**src/rtl/sand_pkg.sv**
```systemverilog
// Shared types and constants for the sand simulation frame path.
package sand_pkg;

    typedef enum logic [2:0] {
        ST_IDLE,
        ST_COMPUTE,
        ST_WAIT,
        ST_COPY,
        ST_SWAP,
        ST_CLEAR
    } frame_state_t;

    localparam logic [1:0] CELL_EMPTY = 2'd0;
    localparam logic [1:0] CELL_SAND  = 2'd1;
    localparam logic [1:0] CELL_WALL  = 2'd2;

    localparam logic PUBLISH_COPY = 1'b0;
    localparam logic PUBLISH_SWAP = 1'b1;

endpackage

```
**src/rtl/frame_copier.sv**
```systemverilog
// Address sweep 0..CELLS-1 feeding VRAM one cycle behind the RAM read,
// writing either the RAM read data or zeros (clear).
module frame_copier #(
    parameter int CELLS      = 8,
    parameter int DATA_WIDTH = 2,
    parameter int ADDR_WIDTH = $clog2(CELLS)
) (
    input  logic                  clk,
    input  logic                  reset_n,
    input  logic                  start,
    input  logic                  zero_fill,
    input  logic [DATA_WIDTH-1:0] rd_data,
    output logic [ADDR_WIDTH-1:0] rd_address,
    output logic [ADDR_WIDTH-1:0] wr_address,
    output logic [DATA_WIDTH-1:0] wr_data,
    output logic                  wr_en,
    output logic                  done
);

    localparam logic [ADDR_WIDTH-1:0] LAST = ADDR_WIDTH'(CELLS - 1);
    localparam logic [ADDR_WIDTH-1:0] ONE  = ADDR_WIDTH'(1);

    logic [ADDR_WIDTH-1:0] rd_addr_p0;
    logic                  sweep_p0;
    logic [ADDR_WIDTH-1:0] wr_addr_p1;
    logic                  wr_en_p1;
    logic                  zero_p1;

    // A clear has no read to wait for, so it treats address 0 as already
    // swept and writes it in its first cycle.
    always_ff @(posedge clk or negedge reset_n) begin
        if (!reset_n) begin
            rd_addr_p0 <= '0;
            sweep_p0   <= 1'b0;
            wr_addr_p1 <= '0;
            wr_en_p1   <= 1'b0;
            zero_p1    <= 1'b0;
        end else if (start) begin
            zero_p1 <= zero_fill;
            if (zero_fill) begin
                wr_en_p1   <= 1'b1;
                wr_addr_p1 <= '0;
                sweep_p0   <= (CELLS > 1);
                rd_addr_p0 <= (CELLS > 1) ? ONE : '0;
            end else begin
                wr_en_p1   <= 1'b0;
                sweep_p0   <= 1'b1;
                rd_addr_p0 <= '0;
            end
        end else begin
            // read stage p0 -> write stage p1
            wr_en_p1 <= sweep_p0;
            if (sweep_p0) begin
                wr_addr_p1 <= rd_addr_p0;
                if (rd_addr_p0 == LAST) begin
                    sweep_p0   <= 1'b0;
                    rd_addr_p0 <= '0;
                end else begin
                    rd_addr_p0 <= rd_addr_p0 + ONE;
                end
            end
        end
    end

    assign rd_address = rd_addr_p0;
    assign wr_address = wr_addr_p1;
    assign wr_en      = wr_en_p1;
    // The RAM output register already aligns its data with wr_en_p1.
    assign wr_data    = (wr_en_p1 && !zero_p1) ? rd_data : '0;
    assign done       = wr_en_p1 && (wr_addr_p1 == LAST);

endmodule

```
**src/rtl/frame_sequencer.sv**
```systemverilog
// Frame-level controller: paces engine passes to a period and publishes
// each frame by VRAM copy or bank swap, with clear, pause/step and overrun.
module frame_sequencer
    import sand_pkg::*;
#(
    parameter int ACTIVE_COLUMNS = 640,
    parameter int ACTIVE_ROWS    = 480,
    parameter int DATA_WIDTH     = 2,
    parameter int TICK_WIDTH     = 27,
    parameter int ADDR_WIDTH     = $clog2(ACTIVE_COLUMNS * ACTIVE_ROWS)
) (
    input  logic                  clk_i,
    input  logic                  reset_n_i,
    input  logic                  enable_i,
    input  logic                  step_i,
    input  logic                  clear_i,
    input  logic                  swap_mode_i,
    input  logic [TICK_WIDTH-1:0] period_i,
    output logic                  engine_start_o,
    input  logic                  engine_done_i,
    output logic [ADDR_WIDTH-1:0] ram_rd_address_o,
    input  logic [DATA_WIDTH-1:0] ram_rd_data_i,
    output logic [ADDR_WIDTH-1:0] vram_wr_address_o,
    output logic [DATA_WIDTH-1:0] vram_wr_data_o,
    output logic                  vram_wr_en_o,
    output logic                  bank_sel_o,
    output logic                  busy_o,
    output logic                  overrun_o,
    output logic [15:0]           frame_count_o
);

    localparam int CELLS = ACTIVE_COLUMNS * ACTIVE_ROWS;

    frame_state_t          state;
    frame_state_t          state_next;
    frame_state_t          publish_state;
    logic                  mode_swap;
    logic                  clear_pend;
    logic [TICK_WIDTH-1:0] tick;
    logic [TICK_WIDTH-1:0] tick_limit;
    logic                  period_reached;
    logic                  start_next;
    logic                  busy_next;
    logic                  copier_start;
    logic                  zero_fill;
    logic                  copier_done;

    // A period of 0 behaves like 1.
    assign tick_limit     = (period_i == '0) ? '0 : period_i - TICK_WIDTH'(1);
    assign period_reached = (tick >= tick_limit);
    assign publish_state  = (mode_swap == PUBLISH_SWAP) ? ST_SWAP : ST_COPY;

    always_ff @(posedge clk_i or negedge reset_n_i) begin
        if (!reset_n_i) state <= ST_IDLE;
        else            state <= state_next;
    end

    always_comb begin
        state_next = state;
        case (state)
            ST_IDLE: begin
                if (clear_pend)              state_next = ST_CLEAR;
                else if (enable_i || step_i) state_next = ST_COMPUTE;
            end
            ST_COMPUTE: if (engine_done_i)  state_next = period_reached ? publish_state : ST_WAIT;
            ST_WAIT:    if (period_reached) state_next = publish_state;
            ST_COPY:    if (copier_done)    state_next = ST_IDLE;
            ST_SWAP:                        state_next = ST_IDLE;
            ST_CLEAR:   if (copier_done)    state_next = ST_IDLE;
            default:                        state_next = ST_IDLE;
        endcase
    end

    always_comb begin
        start_next   = (state == ST_IDLE) && (state_next == ST_COMPUTE);
        busy_next    = (state_next != ST_IDLE);
        zero_fill    = (state_next == ST_CLEAR);
        copier_start = ((state != ST_COPY)  && (state_next == ST_COPY)) ||
                       ((state != ST_CLEAR) && (state_next == ST_CLEAR));
    end

    always_ff @(posedge clk_i or negedge reset_n_i) begin
        if (!reset_n_i) begin
            engine_start_o <= 1'b0;
            busy_o         <= 1'b0;
            tick           <= '0;
            mode_swap      <= PUBLISH_COPY;
            overrun_o      <= 1'b0;
            clear_pend     <= 1'b0;
            bank_sel_o     <= 1'b0;
            frame_count_o  <= '0;
        end else begin
            engine_start_o <= start_next;
            busy_o         <= busy_next;
            if (start_next) begin
                tick      <= '0;
                mode_swap <= swap_mode_i;
            end else if (tick != '1) begin
                tick <= tick + TICK_WIDTH'(1);
            end
            if (state == ST_COMPUTE && engine_done_i && period_reached)
                overrun_o <= 1'b1;
            else if (state == ST_CLEAR && copier_done)
                overrun_o <= 1'b0;
            // A fresh request arriving during a clear survives its completion.
            if (clear_i)
                clear_pend <= 1'b1;
            else if (state == ST_CLEAR && copier_done)
                clear_pend <= 1'b0;
            if (state == ST_SWAP)
                bank_sel_o <= ~bank_sel_o;
            if (state == ST_SWAP || (state == ST_COPY && copier_done))
                frame_count_o <= frame_count_o + 16'd1;
        end
    end

    frame_copier #(
        .CELLS      (CELLS),
        .DATA_WIDTH (DATA_WIDTH),
        .ADDR_WIDTH (ADDR_WIDTH)
    ) u_copier (
        .clk        (clk_i),
        .reset_n    (reset_n_i),
        .start      (copier_start),
        .zero_fill  (zero_fill),
        .rd_data    (ram_rd_data_i),
        .rd_address (ram_rd_address_o),
        .wr_address (vram_wr_address_o),
        .wr_data    (vram_wr_data_o),
        .wr_en      (vram_wr_en_o),
        .done       (copier_done)
    );

endmodule

```
**config.mk**
```make
export PLATFORM = asap7
export DESIGN_NAME = frame_sequencer
export DESIGN_NICKNAME = d
export VERILOG_FILES = /design/src/rtl/sand_pkg.sv /design/src/rtl/frame_copier.sv /design/src/rtl/frame_sequencer.sv
export SDC_FILE = /design/constraint.sdc
export NUM_CORES = 1
export LEC_CHECK = 0
export ABC_AREA = 1
export BUFFER_PORTS_ARGS = -buffer_cell BUFx2_ASAP7_75t_R
export CORE_ASPECT_RATIO = 1.75
export CORE_MARGIN = 2
export CORE_UTILIZATION = 54
export CORNER = WC
export DETAILED_ROUTE_END_ITERATION = 8
export GPL_ROUTABILITY_DRIVEN = 0
export PLACE_DENSITY = 0.79
export REMOVE_ABC_BUFFERS = 1
export SYNTH_ARGS = -nofsm -noshare
export SYNTH_HDL_FRONTEND = slang
export SYNTH_HIERARCHICAL = 1
export SYNTH_MINIMUM_KEEP_SIZE = 0
export SYNTH_SLANG_ARGS = --single-unit
```
**constraint.sdc**
```tcl
# times in ps, capacitances in fF
create_clock -name clk_i -period 904 [get_ports clk_i]
set_clock_uncertainty 10 [all_clocks]
set_input_delay 180.8 -clock clk_i [delete_from_list [all_inputs] [get_ports clk_i]]
set_output_delay 180.8 -clock clk_i [all_outputs]
set_load 5 [all_outputs]
```
**asap7_excerpts/config.mk**
```make
# From asap7/config.mk (excerpt)
# A value set with ?= is a default, which the design's own settings replace.
export DONT_USE_CELLS          = *x1p*_ASAP7* *xp*_ASAP7*
export DONT_USE_CELLS          += SDF* ICG*
export IO_PLACER_H             ?= M4
export IO_PLACER_V             ?= M5
export PLACE_DENSITY ?= 0.60
export MIN_ROUTING_LAYER       ?= M2
export MIN_CLK_ROUTING_LAYER   ?= M4
export MAX_ROUTING_LAYER       ?= M7
```
**asap7_excerpts/tech.lef**
```lef
# From asap7/lef/asap7_tech_1x_201209.lef (excerpt)
LAYER M2
  TYPE ROUTING ;
  DIRECTION HORIZONTAL ;
  WIDTH 0.018 ;
  PITCH 0.045 0.036 ;
END M2
LAYER M3
  TYPE ROUTING ;
  DIRECTION VERTICAL ;
  PITCH 0.036 ;
  WIDTH 0.018 ;
END M3
LAYER M4
  TYPE ROUTING ;
  DIRECTION HORIZONTAL ;
  PITCH 0.048 ;
  WIDTH 0.024 ;
END M4
LAYER M5
  TYPE ROUTING ;
  DIRECTION VERTICAL ;
  PITCH 0.048 ;
  WIDTH 0.024 ;
END M5
LAYER M6
  TYPE ROUTING ;
  DIRECTION HORIZONTAL ;
  PITCH 0.064 ;
  WIDTH 0.032 ;
END M6
LAYER M7
  TYPE ROUTING ;
  DIRECTION VERTICAL ;
  PITCH 0.064 ;
  WIDTH 0.032 ;
  TYPE ROUTING ;
  DIRECTION VERTICAL ;
END M7
# From asap7/lef/asap7sc7p5t_28_R_1x_220121a.lef (excerpt)
SITE asap7sc7p5t
  CLASS CORE ;
  SIZE 0.054 BY 0.270 ;
END asap7sc7p5t
```
**asap7_excerpts/setRC.tcl**
```tcl
# From asap7/setRC.tcl (excerpt)
# Resistance in kohm and capacitance in fF, per um of wire. Final timing uses extracted values instead.
set_layer_rc -layer M2 -resistance 4.62311E-02 -capacitance 1.84542E-01
set_layer_rc -layer M3 -resistance 3.63251E-02 -capacitance 1.53955E-01
set_layer_rc -layer M4 -resistance 2.03083E-02 -capacitance 1.89434E-01
set_layer_rc -layer M5 -resistance 1.93005E-02 -capacitance 1.71593E-01
set_layer_rc -layer M6 -resistance 1.18619E-02 -capacitance 1.76146E-01
set_layer_rc -layer M7 -resistance 1.25311E-02 -capacitance 1.47030E-01
set_wire_rc -signal -resistance 3.23151E-02 -capacitance 1.73323E-01
set_wire_rc -clock -resistance 5.13971E-02 -capacitance 1.44549E-01
```
**asap7_excerpts/cells.lib**
```liberty
/* Excerpt of the cell library that the flow read, with its values unchanged. Cells: for some kinds
   of gate, the type with the most instances after synthesis of run 1. It also covers part of the
   worst setup path after layout of run 1. Delay tables are given for some arcs of that path, cut to
   the rows and columns near its slews and loads. Of an arc's conditions, only those that set its
   delay on the path are kept. All files have the units and conditions of the first. Other cells,
   attributes and tables are omitted. */
/* asap7/lib/NLDM/asap7sc7p5t_AO_RVT_SS_nldm_211120.lib.gz */
library (asap7sc7p5t_AO_RVT_SS_nldm_211120) {
  delay_model : table_lookup;
  capacitive_load_unit (1,ff);
  leakage_power_unit : "1pW";
  time_unit : "1ps";
  voltage_unit : "1V";
  nom_temperature : 100;
  nom_voltage : 0.63;
  operating_conditions (PVT_0P63V_100C) {
    process : 1;
    temperature : 100;
    voltage : 0.63;
  }
  lu_table_template (delay_template_7x7_x1) {
    variable_1 : input_net_transition;
    variable_2 : total_output_net_capacitance;
  }
  cell (AOI21x1_ASAP7_75t_R) {
    area : 0.11664;
    pin (Y) {
      direction : output;
      function : "(!A1 * !B) + (!A2 * !B)";
      max_capacitance : 23.04;
      timing () {
        related_pin : "A2";
        timing_sense : negative_unate;
        timing_type : combinational;
        cell_rise (delay_template_7x7_x1) {
          index_1 ("20, 40, 80");
          index_2 ("0.72, 1.44");
          values ( \
            "18.8221, 23.4439", \
            "22.8421, 28.1972", \
            "28.2825, 34.9589" \
          );
        }
      }
    }
    pin (A1) {
      direction : input;
      capacitance : 1.02945;
    }
    pin (A2) {
      direction : input;
      capacitance : 0.885352;
    }
    pin (B) {
      direction : input;
      capacitance : 1.06635;
    }
  }
}
/* asap7/lib/NLDM/asap7sc7p5t_INVBUF_RVT_SS_nldm_220122.lib.gz */
library (asap7sc7p5t_INVBUF_RVT_SS_nldm_211120) {
  lu_table_template (delay_template_7x7_x1) {
    variable_1 : input_net_transition;
    variable_2 : total_output_net_capacitance;
  }
  cell (BUFx2_ASAP7_75t_R) {
    area : 0.0729;
    pin (Y) {
      direction : output;
      function : "A";
      max_capacitance : 92.16;
      timing () {
        related_pin : "A";
        timing_sense : positive_unate;
        timing_type : combinational;
        cell_rise (delay_template_7x7_x1) {
          index_1 ("5, 10");
          index_2 ("1.44, 2.88");
          values ( \
            "24.4071, 29.7048", \
            "26.3042, 31.6256" \
          );
        }
      }
    }
    pin (A) {
      direction : input;
      capacitance : 0.5065;
    }
  }
  cell (INVx1_ASAP7_75t_R) {
    area : 0.04374;
    leakage_power () {
      value : 707.158;
    }
    pin (Y) {
      direction : output;
      function : "!A";
      max_capacitance : 46.08;
      timing () {
        related_pin : "A";
        timing_sense : negative_unate;
        timing_type : combinational;
        cell_rise (delay_template_7x7_x1) {
          index_1 ("20, 40, 80, 160");
          index_2 ("0.72, 1.44, 2.88, 5.76, 11.52");
          values ( \
            "15.21, 20.0288, 29.3156, 47.7034, 84.4857", \
            "20.1677, 26.8262, 36.9058, 55.3468, 92.0173", \
            "26.7299, 36.0015, 49.924, 70.5385, 107.323", \
            "35.0102, 47.861, 67.3146, 96.2208, 137.845" \
          );
        }
      }
    }
    pin (A) {
      direction : input;
      capacitance : 0.578766;
    }
  }
}
/* asap7/lib/NLDM/asap7sc7p5t_SEQ_RVT_SS_nldm_220123.lib */
library (asap7sc7p5t_SEQ_RVT_SS_nldm_220123) {
  cell (DFFASRHQNx1_ASAP7_75t_R) {
    area : 0.37908;
    leakage_power () {
      value : 4004.39;
    }
    pin (QN) {
      direction : output;
      function : "IQN";
      max_capacitance : 46.08;
    }
    pin (CLK) {
      direction : input;
      capacitance : 0.433982;
    }
    pin (D) {
      direction : input;
      capacitance : 0.527811;
    }
    pin (RESETN) {
      direction : input;
      capacitance : 0.704025;
    }
    pin (SETN) {
      direction : input;
      capacitance : 1.02641;
    }
    ff (IQN,IQNN) {
      clear : "!SETN";
      clocked_on : "CLK";
      next_state : "!D";
      preset : "!RESETN";
    }
  }
}
/* asap7/lib/NLDM/asap7sc7p5t_SIMPLE_RVT_SS_nldm_211120.lib.gz */
library (asap7sc7p5t_SIMPLE_RVT_SS_nldm_211120) {
  lu_table_template (delay_template_7x7_x1) {
    variable_1 : input_net_transition;
    variable_2 : total_output_net_capacitance;
  }
  cell (NAND2x1_ASAP7_75t_R) {
    area : 0.08748;
    leakage_power () {
      value : 1019.9;
    }
    pin (Y) {
      direction : output;
      function : "(!A) + (!B)";
      max_capacitance : 46.08;
      timing () {
        related_pin : "B";
        timing_sense : negative_unate;
        timing_type : combinational;
        cell_fall (delay_template_7x7_x1) {
          index_1 ("20, 40");
          index_2 ("0.72, 1.44");
          values ( \
            "13.6523, 17.3212", \
            "17.6222, 22.6604" \
          );
        }
      }
    }
    pin (A) {
      direction : input;
      capacitance : 0.924899;
    }
    pin (B) {
      direction : input;
      capacitance : 0.924444;
    }
  }
  cell (NOR2x1_ASAP7_75t_R) {
    area : 0.08748;
    leakage_power () {
      value : 1352.53;
    }
    pin (Y) {
      direction : output;
      function : "(!A * !B)";
      max_capacitance : 46.08;
      timing () {
        related_pin : "A";
        timing_sense : negative_unate;
        timing_type : combinational;
        cell_rise (delay_template_7x7_x1) {
          index_1 ("20, 40, 80");
          index_2 ("0.72, 1.44");
          values ( \
            "18.4022, 23.1218", \
            "22.2957, 27.9085", \
            "26.8562, 33.9783" \
          );
        }
      }
    }
    pin (A) {
      direction : input;
      capacitance : 0.940205;
    }
    pin (B) {
      direction : input;
      capacitance : 0.955654;
    }
  }
  cell (XOR2x2_ASAP7_75t_R) {
    area : 0.16038;
    leakage_power () {
      value : 3291.53;
    }
    pin (Y) {
      direction : output;
      function : "(A * !B) + (!A * B)";
      max_capacitance : 92.16;
      timing () {
        related_pin : "A";
        timing_sense : negative_unate;
        timing_type : combinational;
        when : "B";
        cell_rise (delay_template_7x7_x1) {
          index_1 ("20, 40, 80");
          index_2 ("1.44, 2.88, 5.76");
          values ( \
            "52.5122, 58.5064, 68.843", \
            "58.6494, 64.6361, 74.9699", \
            "67.591, 73.5733, 83.9488" \
          );
        }
      }
    }
    pin (A) {
      direction : input;
      capacitance : 0.847255;
    }
    pin (B) {
      direction : input;
      capacitance : 0.901156;
    }
  }
}
```
### After elaboration in Yosys (flattened, before gate mapping)

Cells that the tools add are included.

* input bits: 36
* register bits after elaboration: 93
* output and inout bits: 61

* bitwise logic cells: 1
* muxes and demuxes: 27
* reductions and logical operators: 22
* eq/ne operators: 14
* $add $sub $neg: 4
* $lt $le $gt $ge: 1

Operators with widths (count)
* two-way mux 19 bit: 6
* two-way mux 27 bit: 3
* equality test 19 bit, second input constant: 2
* adder 27 x 1 -> 27 bit, second input constant: 1
* greater-or-equal comparator 27 bit: 1
* zero test 27 bit: 1
* inequality test 27 bit, second input constant: 1
* subtractor 27 x 1 -> 27 bit, second input constant: 1
* two-way mux 3 bit: 7
* adder 19 x 1 -> 19 bit, second input constant: 1
* adder 16 x 1 -> 16 bit, second input constant: 1
* one-hot mux 3 bit (4 select lines): 1
* equality test 3 x 2 -> 1 bit, second input constant: 3
* equality test 3 bit, second input constant: 3
* logical AND 1 bit: 9
* two-way mux 1 bit: 9
* nonzero test 2 bit: 4
* equality test 3 x 1 -> 1 bit, second input constant: 2
* zero test 3 bit: 1
* logical OR 1 bit: 3
* inequality test 3 x 2 -> 1 bit, second input constant: 1
* inequality test 3 bit, second input constant: 1
* nonzero test 3 bit: 1
* two-way mux 2 bit: 1
* 5 further kinds: 5

### Logic depth before layout (Yosys ltp)

Gate-level depths: netlist of run 1.

* depth after elaboration: 11
* mapped depth: 28
* gate-level depth less buffers: 25

### Cells and area by module

The synthesis of run 1 kept the hierarchy.

By module, submodules not included
* frame_sequencer: cells each 576, area an instance 71.500 um^2, times used 1
* frame_copier: cells each 229, area an instance 32.222 um^2, times used 1

### Worst setup path after synthesis of run 1

Ideal clock, no wire load.

* path type: input -> register
* from: input period_i[1]
* to: register u_copier.rd_addr_p0[9] (netlist: u_copier/rd_address[9])
* buffers on the path: 4
* library setup time: 34.3 ps
* cell stages on the path: 25
* path slack: -84.9 ps
* arrival: 944.7 ps
* data required time: 859.7 ps
* cell sequence: NOR2x2 NAND2x2 NOR2x2 NAND2x2 NOR2x2 BUFx12f AOI21x1 XOR2x2 INVx1 NOR2x1 INVx1 NOR3x1 NOR2x1 INVx1 NAND2x1 NAND2x1 AO21x1 BUFx2 AO21x1 BUFx5 INVx1 BUFx2 OA21x2 OA21x2 OA21x2

* cells in the longest elaborated chain, start to end: 10
* elaborated cells on any way between the ends: 15

RTL lines
* start, declared: RTL line frame_sequencer.sv:18 `input logic [TICK_WIDTH-1:0] period_i,`
* subtractor 27 x 1 -> 27 bit or zero test 27 bit (tied branches): RTL line frame_sequencer.sv:49 `assign tick_limit = (period_i == '0) ? '0 : period_i - TICK_WIDTH'(1);`
* two-way mux 27 bit *: RTL line frame_sequencer.sv:49
* greater-or-equal comparator 27 bit *: RTL line frame_sequencer.sv:50 `assign period_reached = (tick >= tick_limit);`
* two-way mux 3 bit (2 in series): RTL line frame_sequencer.sv:65 `ST_COMPUTE: if (engine_done_i) state_next = period_reached ? publish_state : ST_WAIT;`
* one-hot mux 3 bit (4 select lines) *: RTL line frame_sequencer.sv:60 `case (state)`
* net state_next[0]: RTL line frame_sequencer.sv:35 `frame_state_t state_next;`
* equality test 3 x 2 -> 1 bit or equality test 3 bit (tied branches): RTL line frame_sequencer.sv:78, frame_sequencer.sv:79
* logical AND 1 bit (on tied branches): RTL line frame_sequencer.sv:78, frame_sequencer.sv:79
* logical OR 1 bit *: RTL line frame_sequencer.sv:78 `copier_start = ((state != ST_COPY) && (state_next == ST_COPY)) ||`
* net copier_start: RTL line frame_sequencer.sv:44 `logic copier_start;`
* two-way mux 19 bit or nonzero test 2 bit (tied branches)
* end signal, assigned: RTL line frame_copier.sv:44 `rd_addr_p0 <= (CELLS > 1) ? ONE : '0;`
* end signal, assigned: RTL line frame_copier.sv:59 `rd_addr_p0 <= rd_addr_p0 + ONE;`
* end, declared: RTL line frame_copier.sv:23 `logic [ADDR_WIDTH-1:0] rd_addr_p0;`

Mark *: on every way through the listed nets, which the timed path passes. The rest lies on a longest branch.
A chain may end at the register's enable or synchronous reset.

### Worst setup path after layout of run 1

* from: input period_i[1]
* to: register u_copier.rd_addr_p0[15] (netlist: u_copier/rd_address[15])

* cells in the longest elaborated chain, start to end: 10
* elaborated cells on any way between the ends: 15

RTL lines (RTL line)
* subtractor 27 x 1 -> 27 bit or zero test 27 bit (tied branches): frame_sequencer.sv:49
* two-way mux 27 bit *: frame_sequencer.sv:49
* greater-or-equal comparator 27 bit *: frame_sequencer.sv:50
* two-way mux 3 bit (2 in series): frame_sequencer.sv:65
* one-hot mux 3 bit (4 select lines) *: frame_sequencer.sv:60
* equality test 3 x 2 -> 1 bit or equality test 3 bit (tied branches): frame_sequencer.sv:78, frame_sequencer.sv:79
* logical AND 1 bit (on tied branches): frame_sequencer.sv:78, frame_sequencer.sv:79
* logical OR 1 bit *: frame_sequencer.sv:78
* net copier_start: frame_sequencer.sv:44
* two-way mux 19 bit or nonzero test 2 bit (tied branches)

Marks and branches as above.

### Use of the excerpt's cells after synthesis of run 1

Instances and area
* INVx1: count 151, area 6.605 um^2
* DFFASRHQNx1: count 93, area 35.254 um^2
* NAND2x1: count 84, area 7.348 um^2
* NOR2x1: count 82, area 7.173 um^2
* XOR2x2: count 46, area 7.377 um^2
* AOI21x1: count 30, area 3.499 um^2
* BUFx2: count 10, area 0.729 um^2
* types not in the excerpt (31): count 309, area 35.736 um^2
* all cells: count 805, area 103.722 um^2

### Worst setup path after layout of run 1, arc by arc

Loads are pin plus wire capacitance. Wire resistance can move a delay away from a plain table lookup.

* path type: input -> register
* arrival at the input port: 180.8 ps

Arcs
* BUFx2: timing arc A->Y, transitions rise->rise, input wire delay 0.0 ps, slew at the input 0.1 ps, output load 2.56 fF, cell delay 26.5 ps, output arrival 207.4 ps
* NOR2x2: timing arc A->Y, transitions rise->fall, input wire delay 0.4 ps, slew at the input 24.7 ps, output load 3.50 fF, cell delay 24.1 ps, output arrival 231.9 ps
* NAND2x1: timing arc B->Y, transitions fall->rise, input wire delay 0.4 ps, slew at the input 27.2 ps, output load 2.82 fF, cell delay 34.0 ps, output arrival 266.2 ps
* NOR2x2: timing arc A->Y, transitions rise->fall, input wire delay 0.3 ps, slew at the input 51.3 ps, output load 3.99 fF, cell delay 34.1 ps, output arrival 300.6 ps
* NAND2x1: timing arc A->Y, transitions fall->rise, input wire delay 1.1 ps, slew at the input 36.3 ps, output load 3.59 fF, cell delay 45.0 ps, output arrival 346.7 ps
* INVx1: timing arc A->Y, transitions rise->fall, input wire delay 0.4 ps, slew at the input 64.3 ps, output load 2.05 fF, cell delay 33.2 ps, output arrival 380.3 ps
* AOI21x1: timing arc A2->Y, transitions fall->rise, input wire delay 0.1 ps, slew at the input 36.6 ps, output load 1.17 fF, cell delay 25.4 ps, output arrival 405.9 ps
* AOI21x1: timing arc B->Y, transitions rise->fall, input wire delay 0.1 ps, slew at the input 36.4 ps, output load 1.44 fF, cell delay 22.2 ps, output arrival 428.2 ps
* XOR2x2: timing arc A->Y, transitions fall->rise, input wire delay 0.1 ps, slew at the input 26.5 ps, output load 0.99 fF, cell delay 52.6 ps, output arrival 480.8 ps
* NOR2x1: timing arc A->Y, transitions rise->fall, input wire delay 0.1 ps, slew at the input 17.3 ps, output load 2.56 fF, cell delay 25.6 ps, output arrival 506.5 ps
* NAND3x2: timing arc A->Y, transitions fall->rise, input wire delay 0.2 ps, slew at the input 34.2 ps, output load 3.21 fF, cell delay 30.9 ps, output arrival 537.5 ps
* NOR2x1: timing arc B->Y, transitions rise->fall, input wire delay 0.4 ps, slew at the input 45.5 ps, output load 1.88 fF, cell delay 29.6 ps, output arrival 567.6 ps
* INVx2: timing arc A->Y, transitions fall->rise, input wire delay 0.2 ps, slew at the input 30.6 ps, output load 2.54 fF, cell delay 21.4 ps, output arrival 589.2 ps
* NOR2x1: timing arc B->Y, transitions rise->fall, input wire delay 0.1 ps, slew at the input 26.0 ps, output load 1.26 fF, cell delay 20.1 ps, output arrival 609.4 ps
* NAND2x1: timing arc B->Y, transitions fall->rise, input wire delay 0.1 ps, slew at the input 23.0 ps, output load 1.69 fF, cell delay 25.0 ps, output arrival 634.5 ps
* NAND2x1: timing arc A->Y, transitions rise->fall, input wire delay 0.1 ps, slew at the input 35.5 ps, output load 1.58 fF, cell delay 22.1 ps, output arrival 656.7 ps
* AO21x1: timing arc A1->Y, transitions fall->fall, input wire delay 0.2 ps, slew at the input 26.8 ps, output load 1.14 fF, cell delay 38.7 ps, output arrival 695.6 ps
* AO21x1: timing arc A1->Y, transitions fall->fall, input wire delay 0.1 ps, slew at the input 19.4 ps, output load 3.15 fF, cell delay 47.4 ps, output arrival 743.0 ps
* INVx1: timing arc A->Y, transitions fall->rise, input wire delay 0.7 ps, slew at the input 40.1 ps, output load 1.66 fF, cell delay 28.3 ps, output arrival 772.0 ps
* NAND2x1: timing arc B->Y, transitions rise->fall, input wire delay 0.1 ps, slew at the input 34.1 ps, output load 1.22 fF, cell delay 19.6 ps, output arrival 791.8 ps
* INVx1: timing arc A->Y, transitions fall->rise, input wire delay 0.1 ps, slew at the input 32.6 ps, output load 7.51 fF, cell delay 63.1 ps, output arrival 855.0 ps
* NOR2x1: timing arc A->Y, transitions rise->fall, input wire delay 0.6 ps, slew at the input 116.2 ps, output load 0.97 fF, cell delay 40.9 ps, output arrival 896.6 ps
* NOR2x1: timing arc A->Y, transitions fall->rise, input wire delay 0.0 ps, slew at the input 39.2 ps, output load 0.57 fF, cell delay 21.0 ps, output arrival 917.6 ps

* arrival: 917.6 ps
* data required time: 960.1 ps
* path slack: 42.5 ps

==> results of run 1 <==
[state kept, by name, summed over array words and instances, names as in the netlist]
signal	count
bank_sel_o	1
busy_o	1
clear_pend	1
engine_start_o	1
frame_count_o	16
mode_swap	1
overrun_o	1
state	3
tick	27
u_copier/rd_address	19
u_copier/sweep_p0	1
u_copier/wr_address	19
u_copier/wr_en	1
u_copier/zero_p1	1
[cells in the final DEF (no fill, tap or decap), types with 2 or more instances in the layout]
cell,Yosys,layout
BUFx6f,0,4
AO21x1,28,28
INVx2,6,6
NAND3x1,14,14
AND5x1,6,6
DFFASRHQNx1,93,93
BUFx3,2,12
OA21x2,16,16
MAJx2,4,4
XOR2x2,46,46
BUFx2,10,171
OR2x2,4,4
OR5x1,2,2
AND2x4,2,2
NOR2x2,33,33
NAND3x2,2,2
OAI21x1,41,41
BUFx4,0,10
AOI21x1,30,30
OR3x1,11,11
AND3x1,36,36
AO22x1,18,18
INVx1,151,151
AOI22x1,2,2
AND2x2,31,31
NOR2x1,82,82
XOR2x1,2,2
AND4x1,8,8
NOR3x1,12,12
NAND2x1,84,84
INVx3,3,3
AO32x1,4,4
BUFx10,0,5
XNOR2x2,3,3
NAND2x2,10,10
TIEHIx1,2,93
[where the power goes]
group	switching (mW)	internal (mW)
Sequential	0.0180	0.0990
Combinational	0.139	0.0977
Clock	0.0313	0.0332
Total	0.189	0.230
[kinds of logic (layout without fill, tap and decap cells)]
group           count (synthesis)  in the layout  synth area share [%]
other cells                     2             93               0.08434
buf+inv                       177            365                 8.757
flops                          93             93                 33.99
compound gates                141            141                 15.24
xor+xnor                       51             51                 7.914
fa+ha+maj                       4              4                0.5060
simple gates                  337            337                 33.51
[worst max-delay path by stage]
stage / to / slack, ps / from
floorplan: u_copier/wr_address[10]$_DFFE_PN0P_ / -147 / period_i[1]
finish: u_copier/rd_address[15]$_DFFE_PN0P_ / 43 / period_i[1]
CTS: u_copier/rd_address[15]$_DFFE_PN0P_ / 44 / period_i[1]
global placement: u_copier/rd_address[15]$_DFFE_PN0P_ / -47 / period_i[1]
global route: u_copier/rd_address[15]$_DFFE_PN0P_ / 10 / period_i[1]
detailed placement: u_copier/rd_address[15]$_DFFE_PN0P_ / -62 / period_i[1]
[stage by stage]
step	instances	hold WS (ps)	power (mW)	setup slack, ps
2_1_floorplan	880	77.59	0.3021	-147.1
3_3_place_gp	1202	83.12	0.3554	-47.44
3_5_place_dp	1202	83.48	0.3579	-61.60
4_1_cts	1218	82.57	0.4228	44.39
5_1_grt	1218	85.46	0.4379	9.962
6_report	1218	81.88	0.4200	42.53
[area by class of cell]
cell class                 instances  area (sq um)
timing repair buffer             188         14.20
tap                              134         3.907
fill                            1087         62.39
clock buffer                      14         1.939
inverter                         161         7.275
tie                               93         4.068
sequential                        93         35.25
multi-input combinational        533         59.30
clock inverter                     2        0.2041
[metal layers]
layer | vias to the layer above | track usage [%] | routed length, um
M1 | 2979 | - | -
M2 | 3962 | 13.36 | 632
M3 | 276 | 18.87 | 1197
M4 | 65 | 2.691 | 156
M5 | 0 | 2.180 | 67
M6 | 0 | 0 | 0
M7 | - | 0 | 0
==> impl_metrics.json, run 1 <==
{
  "ir_drop_v": 0.001344,
  "cts_setup_buffers": 0,
  "hold_viol": 0,
  "synth_most_common_cell": "INVx1",
  "clockBufferDepth": 2,
  "whs_path_depth": 1,
  "layout-drive-gt1-share_pct": 33.67,
  "critPathBufInv": 5,
  "finalCriticalPeriod_ps": 861.5,
  "r2r_setup_slack_ps": 167,
  "critical_path_required_ps": 960,
  "cp-end-kind": "flop",
  "die_x_um": 14.48,
  "p_leak_nw": 1363,
  "ys_top_cells_by_count": "INVx1, DFFASRHQNx1, NAND2x1, NOR2x1, XOR2x2",
  "hpwl_mm": 1.753,
  "yosysWarnings": 33,
  "core_area_sq_um": 188.5,
  "cp-start-kind": "input pin",
  "hp-start": "u_copier/rd_address[11]$_DFFE_PN0P_",
  "io_buffer_count": 96,
  "path_clk_slew_ps": 39,
  "cp_max_fo": 9,
  "layout.nets": 1115,
  "rows": 67,
  "grt_max_degree": 56,
  "whs_endpoint": "u_copier/rd_address[11]$_DFFE_PN0P_",
  "area_growth_pct": 21.62,
  "synth_top_flop_cell": "DFFASRHQNx1",
  "yosysTopAreaCell": "DFFASRHQNx1",
  "cts_tree": "built",
  "cellPowerDensity_nw_per_um2": 3330,
  "worstSkewPairLatency_ps": 96,
  "start_util_pct": 55.02,
  "max-slew-margin-rel_pct": 37.21,
  "design_area_sq_um": 126.1,
  "grt_remaining_overflow": 0,
  "clock-root-buffer": "BUFx4",
  "setup_violations": 0,
  "yosysUniqueCellTypes": 38,
  "diodes": 0,
  "regToRegStartpoint": "tick[0]$_DFFE_PN0P_",
  "synth_top_area_share_pct": 33.99,
  "grt_use_total_pct": 7.768,
  "finalCritPeriodShare_pct": 95.30,
  "cts_max_level": 3,
  "tightest_slew_ps": 200.9,
  "drtPass1Iterations": 4,
  "worst_path_max_delay_cell": "INVx1",
  "synth_area_leaders": "DFFASRHQNx1, XOR2x2, NAND2x1",
  "ys_seq_area_share_pct": 33.99,
  "slew_viol_final": 0,
  "ctsResizeCount": 0,
  "maxCapViolations": 0,
  "wl_per_cell_um": 1.686,
  "final_util_pct": 66.91,
  "syn_area_sq_um": 103.7,
  "crit_chain": "BUFx2 -> NOR2x2 -> NAND2x1 -> NOR2x2 -> NAND2x1 -> INVx1 -> AOI21x1 -> AOI21x1 -> XOR2x2 -> NOR2x1 -> NAND3x2 -> NOR2x1 -> INVx2 -> NOR2x1 -> NAND2x1 -> NAND2x1 -> AO21x1 -> AO21x1 -> INVx1 -> NAND2x1 -> INVx1 -> NOR2x1 -> NOR2x1",
  "grt_pass1_vias": 7147,
  "vias": 7282,
  "critical_path_class": "input pin to flop",
  "cpLargestDelayFamily": "simple AND/OR/NAND/NOR gates",
  "syn-instance-count": 805,
  "cp.arrival_ps": 918,
  "max_freq_mhz": 1161,
  "max_stage_delay_ps": 63,
  "r2r-end": "tick[23]$_DFFE_PN0P_",
  "die_h_um": 22.33,
  "drtIter0Drc": 109,
  "cp.depth": 23,
  "clock_sinks": 93,
  "synth_seq_cells": 93,
  "drt-vias-per-instance": 5.979,
  "drtAntennaViolNets": 0,
  "hp-class": "flop to flop",
  "grt_pass1_wl_mm": 3.335,
  "ios": 97,
  "ys_async_sr_fraction_pct": 100.0,
  "syn_avg_cell_area_sq_um": 0.1288,
  "setup_tns_ps": 0,
  "status": "completed",
  "wl_mm": 2.053,
  "cts_made_buffers": 9,
  "place_area_sq_um": 124.0,
  "reg2reg_depth": 13,
  "ctsHoldBuffers": 0,
  "rsz0062_at_grt": "no",
  "drc": 0,
  "dieArea_sq_um": 323.3
}
Note: power is estimated with default switching activity, not from simulation.
==> run 2, diff against run 1 <==
- ABC_AREA: 1 -> not set
- CORE_UTILIZATION: 54 -> 53
- SLEW_MARGIN: not set -> 20
==> run 2 against run 1 <==
Setup slack worse by 26 ps. Flip-flop and latch count stayed put. Register-to-register slack got worse by 130 ps. Clock power is 16% lower. Non-clock buffer count shrank 22. Fmax is 2.9% lower. Critical endpoint is now u_copier/wr_address[7]$_DFFE_PN0P_.
==> impl_metrics.json, run 2 <==
{
  "status": "completed",
  "multi_input_area_sq_um": 49.25,
  "critical_path_class": "input pin to flop",
  "area_growth_pct": 21.43,
  "diodes": 0,
  "syn_avg_cell_area_sq_um": 0.1364,
  "ys_top_cells_by_count": "DFFASRHQNx1, INVx1, OR3x1, AND2x2, AND3x1",
  "ys_seq_area_share_pct": 38.52,
  "clock-root-buffer": "BUFx4",
  "grt_max_degree": 64,
  "reg2reg_depth": 13,
  "gr-usage-m2_pct": 14.31,
  "cts_max_level": 3,
  "seq_area_sq_um": 35.25,
  "hold_viol": 0,
  "tightest_slew_ps": 220.3,
  "die_h_um": 21.38,
  "slew_viol_final": 0,
  "layout_common_cells": "BUFx2, DFFASRHQNx1, TIEHIx1, INVx1, OR3x1",
  "maxCapViolations": 0,
  "dieArea_sq_um": 297.9,
  "grt_pass1_wl_mm": 3.242,
  "io_buffer_count": 96,
  "crit_path_end": "u_copier/wr_address[7]$_DFFE_PN0P_",
  "ctsHoldBuffers": 0,
  "setup_violations": 0,
  "top_register": "tick",
  "final_util_pct": 66.47,
  "critical_path_required_ps": 954,
  "setup_tns_ps": 0,
  "drt-vias-per-instance": 6.766,
  "regToRegStartpoint": "u_copier/wr_address[8]$_DFFE_PN0P_",
  "final_common_cell": "BUFx2",
  "start_util_pct": 54.74,
  "worstSkewPairLatency_ps": 98,
  "cellPowerDensity_nw_per_um2": 2810,
  "hp-class": "flop to flop",
  "cp.arrival_ps": 937,
  "cts_tree": "built",
  "finalCriticalPeriod_ps": 887.5,
  "syn-instance-count": 671,
  "grt_pass1_vias": 6758,
  "timing.hold.ws_ps": 71.68,
  "max-slew-margin-rel_pct": 31.17,
  "drc": 0,
  "grt_busiest_layer": "M3",
  "layout.nets": 937,
  "fillCellCount": 908,
  "synth_most_common_cell": "DFFASRHQNx1",
  "yosysUniqueCellTypes": 42,
  "r2r-end": "frame_count_o[15]$_DFFE_PN0P_",
  "clock_sinks": 93,
  "ir_drop_v": 0.002053,
  "yosysTopAreaCell": "DFFASRHQNx1",
  "wl_mm": 2.003,
  "drtPass1Iterations": 4,
  "ios": 97,
  "synth_area_leaders": "DFFASRHQNx1, XNOR2x2, OR3x1",
  "path_clk_slew_ps": 42,
  "clockBufferDepth": 2,
  "power_mw": 0.3122,
  "grt_remaining_overflow": 0,
  "m4_usage_pct": 1.904,
  "cp_max_fo": 14,
  "vias": 6982,
  "cp-end-kind": "flop",
  "core_area_sq_um": 167.2,
  "layout-drive-gt1-share_pct": 37.53,
  "max_freq_mhz": 1127,
  "rows": 63,
  "crit_path_start": "period_i[0]",
  "drtAntennaViolNets": 0,
  "yosysWarnings": 33,
  "hpwl_mm": 1.647,
  "finalCritPeriodShare_pct": 98.17,
  "synth_seq_cells": 93,
  "drtIter0Drc": 129,
  "synth_top_flop_cell": "DFFASRHQNx1",
  "cp-start-kind": "input pin",
  "syn_area_sq_um": 91.52,
  "r2r_setup_slack_ps": 33,
  "largest_register_ffs": 27,
  "grt_use_total_pct": 8.122,
  "synth_top_area_share_pct": 38.52,
  "ys_async_sr_fraction_pct": 100.0,
  "wl_per_cell_um": 1.941,
  "rsz0062_at_grt": "no",
  "die_x_um": 13.93,
  "p_leak_nw": 1214,
  "grtUsagem3_pct": 19.84,
  "cts_made_buffers": 9
}
-- run 2: changes by cell type after synthesis, moves of 22 or more --
cell     before  now
XOR2x2       46    7
NAND2x1      84   18
XNOR2x2       3   31
NOR2x2       33    0
INVx1       151   91
OR3x1        11   48
OR4x1         0   30
AOI21x1      30    6
OR2x2         4   26
NOR2x1       82   21
BUFx2        10   33
-- run 2: worst min-delay path by stage --
stage | end | slack, ps | cells after the start | start
after floorplan | u_copier/wr_address[0]$_DFFE_PN0P_ | 71 | 1 | u_copier/wr_address[0]$_DFFE_PN0P_
after global placement | u_copier/wr_address[11]$_DFFE_PN0P_ | 73 | 1 | u_copier/wr_address[11]$_DFFE_PN0P_
after detailed placement | u_copier/wr_address[15]$_DFFE_PN0P_ | 73 | 1 | u_copier/wr_address[15]$_DFFE_PN0P_
after CTS | u_copier/wr_address[15]$_DFFE_PN0P_ | 72 | 1 | u_copier/wr_address[15]$_DFFE_PN0P_
after global routing | frame_count_o[13]$_DFFE_PN0P_ | 66 | 1 | reset_n_i
final | u_copier/wr_address[15]$_DFFE_PN0P_ | 72 | 1 | u_copier/wr_address[15]$_DFFE_PN0P_
-- run 2: report_power, final --
part / internal [mW] / switching [mW] / total, mW
registers: 0.0872 / 0.0201 / 0.107
clock network: 0.0201 / 0.0341 / 0.0543
logic: 0.0693 / 0.0802 / 0.151
-- run 2: cell type report --
cell class / instances / area share (%)
clock inverter: 6 / 0.6954
clock buffer: 10 / 0.9840
multi-input combinational: 447 / 44.32
tap: 126 / 3.306
timing repair buffer: 166 / 11.73
tie: 93 / 3.660
inverter: 91 / 3.582
sequential: 93 / 31.72
-- run 2: logic make-up (layout without fill, tap and decap cells) --
family / Yosys count / after routing / share of synthesized area, %
adders and majority gates: 1 / 1 / 0.1434
DFF: 93 / 93 / 38.52
AOI/OAI and AO/OA: 154 / 154 / 20.71
and+or+nand+nor: 252 / 252 / 25.90
xor gates and xnor gates: 40 / 40 / 7.042
buffers and inverters: 129 / 273 / 7.583
other: 2 / 93 / 0.09559
-- run 2: what timing repair did --
| item | CTS | global route |
|---|---|---|
| pin swaps | 0 | 2 |
| setup buffers | 0 | 4 |
| endpoints found under the setup margin | 11 | 22 |
| gates resized for setup | 1 | 3 |
| endpoints found under the hold margin | 0 | 0 |
-- run 2: metrics by stage --
| step | worst slack, ps | instances | instance area (sq um) |
|---|---|---|---|
| 2_1_floorplan | -248.7 | 724 | 92.54 |
| 3_3_place_gp | -97.64 | 1010 | 108.3 |
| 3_5_place_dp | -110.2 | 1010 | 108.3 |
| 4_1_cts | 7.840 | 1026 | 110.2 |
| 5_1_grt | 0.2227 | 1032 | 111.1 |
| 6_report | 16.55 | 1032 | 111.1 |
-- run 2: routing by layer --
metal / part of all wire, % / wire, um / vias to the layer above
M2: 31 / 625 / 3851
M5: 3.4 / 69 / 2
M4: 6.8 / 137 / 61
M3: 58 / 1165 / 363
M1: - / - / 2703
M6: 0 / 0 / 2
M7: 0.20 / 4 / -
-- run 2: worst max-delay path: stages --
cell and delay, ps:
BUFx2 25, OR5x1 86, BUFx6f 44, OR5x1 80
OA21x2 44, OA21x2 37, XNOR2x2 39, OR4x1 65
NOR3x1 23, AO221x1 54, AO211x2 52, AO22x2 33
INVx1 27, OR2x2 44, OA21x2 33, BUFx6f 40
OAI22x1 24
==> run 3, diff against run 2 <==
- GPL_TIMING_DRIVEN: not set -> 0
- SLEW_MARGIN: 20 -> not set
==> run 3 against run 2 <==
Sequential power about the same. Worst hold slack improved by 1.3 ps. Utilization decreased by 0.78 points. Critical path type unchanged. Sequential share of layout area is 0.37 points higher. Die area unchanged. Flip-flop and latch count did not move. Global-route usage about the same. Clock power rose by 5.2%. Critical path depth grew 1. Total power up 1.8%. Non-clock buffer count fell by 38. Cell area fell by 1.2%.
==> impl_metrics.json, run 3 (synthesized netlist as in run 2, its figures left out) <==
{
  "max_stage_delay_ps": 91,
  "drtAntennaViolNets": 0,
  "design_area_sq_um": 109.8,
  "tightest_slew_ps": 150.7,
  "cp-start-kind": "input pin",
  "dieArea_sq_um": 297.9,
  "grt_busiest_layer": "M3",
  "status": "completed",
  "diodes": 0,
  "grt_use_total_pct": 8.137,
  "gr-usage-m2_pct": 14.15,
  "layout_common_cells": "BUFx2, DFFASRHQNx1, TIEHIx1, INVx1, OR3x1",
  "place_area_sq_um": 103.9,
  "wl_mm": 2.067,
  "wl_m4_um": 152,
  "critical_path_required_ps": 953,
  "final_common_cell": "BUFx2",
  "clockBufferDepth": 2,
  "cp.arrival_ps": 949,
  "drt-vias-per-instance": 7.029,
  "grtUsagem3_pct": 19.91,
  "layout.nets": 904,
  "io_buffer_count": 96,
  "cts_max_level": 3,
  "cp_max_fo": 7,
  "layout-drive-gt1-share_pct": 35.74,
  "max_freq_mhz": 1111,
  "timing.hold.ws_ps": 72.97,
  "path_clk_slew_ps": 45,
  "final_util_pct": 65.70,
  "area_growth_pct": 20.01,
  "cts_made_buffers": 9,
  "drc": 0,
  "slew_viol_final": 0,
  "ir_drop_v": 0.001716,
  "drtIter0Drc": 165,
  "vias": 7022,
  "critical_path_class": "input pin to flop",
  "hold_viol": 0,
  "ctsHoldBuffers": 0,
  "seq_area_sq_um": 35.25,
  "cts_tree": "built",
  "grt_pass1_wl_mm": 3.250,
  "cp-end-kind": "flop",
  "die_x_um": 13.93,
  "m3WireLength_mm": 1.218,
  "wl_m2_um": 633,
  "ios": 97,
  "worstSkewPairLatency_ps": 98,
  "hp-class": "flop to flop",
  "wl_per_cell_um": 2.069,
  "m4_usage_pct": 2.552,
  "largest_register_ffs": 27,
  "crit_chain": "BUFx12f -> OR5x2 -> BUFx6f -> BUFx2 -> BUFx2 -> OR2x2 -> OA21x2 -> OA21x2 -> OA22x2 -> NAND2x2 -> NOR3x1 -> AO221x2 -> AO211x2 -> AO22x2 -> BUFx6f -> BUFx2 -> OA21x2 -> OAI22x1",
  "fillCellCount": 858,
  "multi_input_area_sq_um": 50.02,
  "worst_path_max_delay_cell": "OR5x2",
  "grt_remaining_overflow": 0,
  "core_area_sq_um": 167.2,
  "hpwl_mm": 1.602,
  "setup_violations": 0,
  "finalCriticalPeriod_ps": 899.7,
  "rows": 63,
  "maxCapViolations": 0,
  "max-slew-margin-rel_pct": 52.91,
  "cellPowerDensity_nw_per_um2": 2895,
  "grt_max_degree": 40,
  "clock-root-buffer": "BUFx4",
  "top_register": "tick",
  "clock_sinks": 93,
  "finalCritPeriodShare_pct": 99.52,
  "p_leak_nw": 1203,
  "grt_pass1_vias": 6616,
  "drtPass1Iterations": 4,
  "start_util_pct": 54.74,
  "die_h_um": 21.38
}
## run 3: cell types whose count changed in the layout (fill, tap and decap cells not counted), sizes merged
cell	before	now
OA21	29	32
OR4	32	34
BUF	176	139
INV	96	94
CKINVDC	1	2
## run 3: path summary, 6_finish.rpt
| kind | startpoint | end | slack, ps | depth (start not counted) |
|---|---|---|---|---|
| max in group asynchronous | reset_n_i | tick[16]$_DFFE_PN0P_ | 683 | 2 |
| worst min-delay path | u_copier/wr_address[13]$_DFFE_PN0P_ | u_copier/wr_address[13]$_DFFE_PN0P_ | 73 | 1 |
| min in group asynchronous | reset_n_i | u_copier/wr_address[12]$_DFFE_PN0P_ | 85 | 1 |
| worst min register to register | u_copier/wr_address[13]$_DFFE_PN0P_ | u_copier/wr_address[13]$_DFFE_PN0P_ | 73 | 1 |
| worst max-delay path | period_i[1] | u_copier/wr_address[8]$_DFFE_PN0P_ | 4 | 18 |
| worst max register to register | u_copier/wr_address[2]$_DFFE_PN0P_ | frame_count_o[15]$_DFFE_PN0P_ | 33 | 13 |
## run 3: layout make-up
class,instances,area share (%)
timing repair buffer,128,9.651
sequential,93,32.10
clock buffer,11,1.181
inverter,91,3.664
tap,126,3.345
tie,93,3.704
multi-input combinational,452,45.55
clock inverter,5,0.8098
## run 3: critical path, delay by kind of cell
kind	cells	cell delay, ps
buffers and inverters	6	199
AND/OR/NAND/NOR	4	190
AO/OA/AOI/OAI	8	372
## run 3: metrics by stage
step           setup TNS, ps  total power, mW  instances  setup WS, ps
6_report                   0           0.3180        999         4.295
3_5_place_dp          -14006           0.2459        948        -409.5
5_1_grt               -3.801           0.3278        999        -1.703
4_1_cts                    0           0.3125        977        0.7085
3_3_place_gp          -13508           0.2421        946        -397.8
2_1_floorplan          -7468           0.2144        724        -248.7
## run 3: where the power goes
group	switching, mW	internal [mW]	total, mW
sequential	0.0201	0.0872	0.107
combinational	0.0836	0.0689	0.154
clock	0.0338	0.0232	0.0571
total	0.137	0.179	0.318
## run 3: routing by layer
layer,up-vias,share of wire (%)
M1,2649,-
M6,0,0
M4,57,7.4
M5,0,3.0
M3,384,59
M7,-,0
M2,3932,31
## run 3: what timing repair did
item | in CTS | in global routing
gates cloned | 5 | 0
pin swaps | 5 | 19
setup endpoints to repair | 41 | 20
setup buffers | 8 | 20
gates resized for setup | 11 | 17
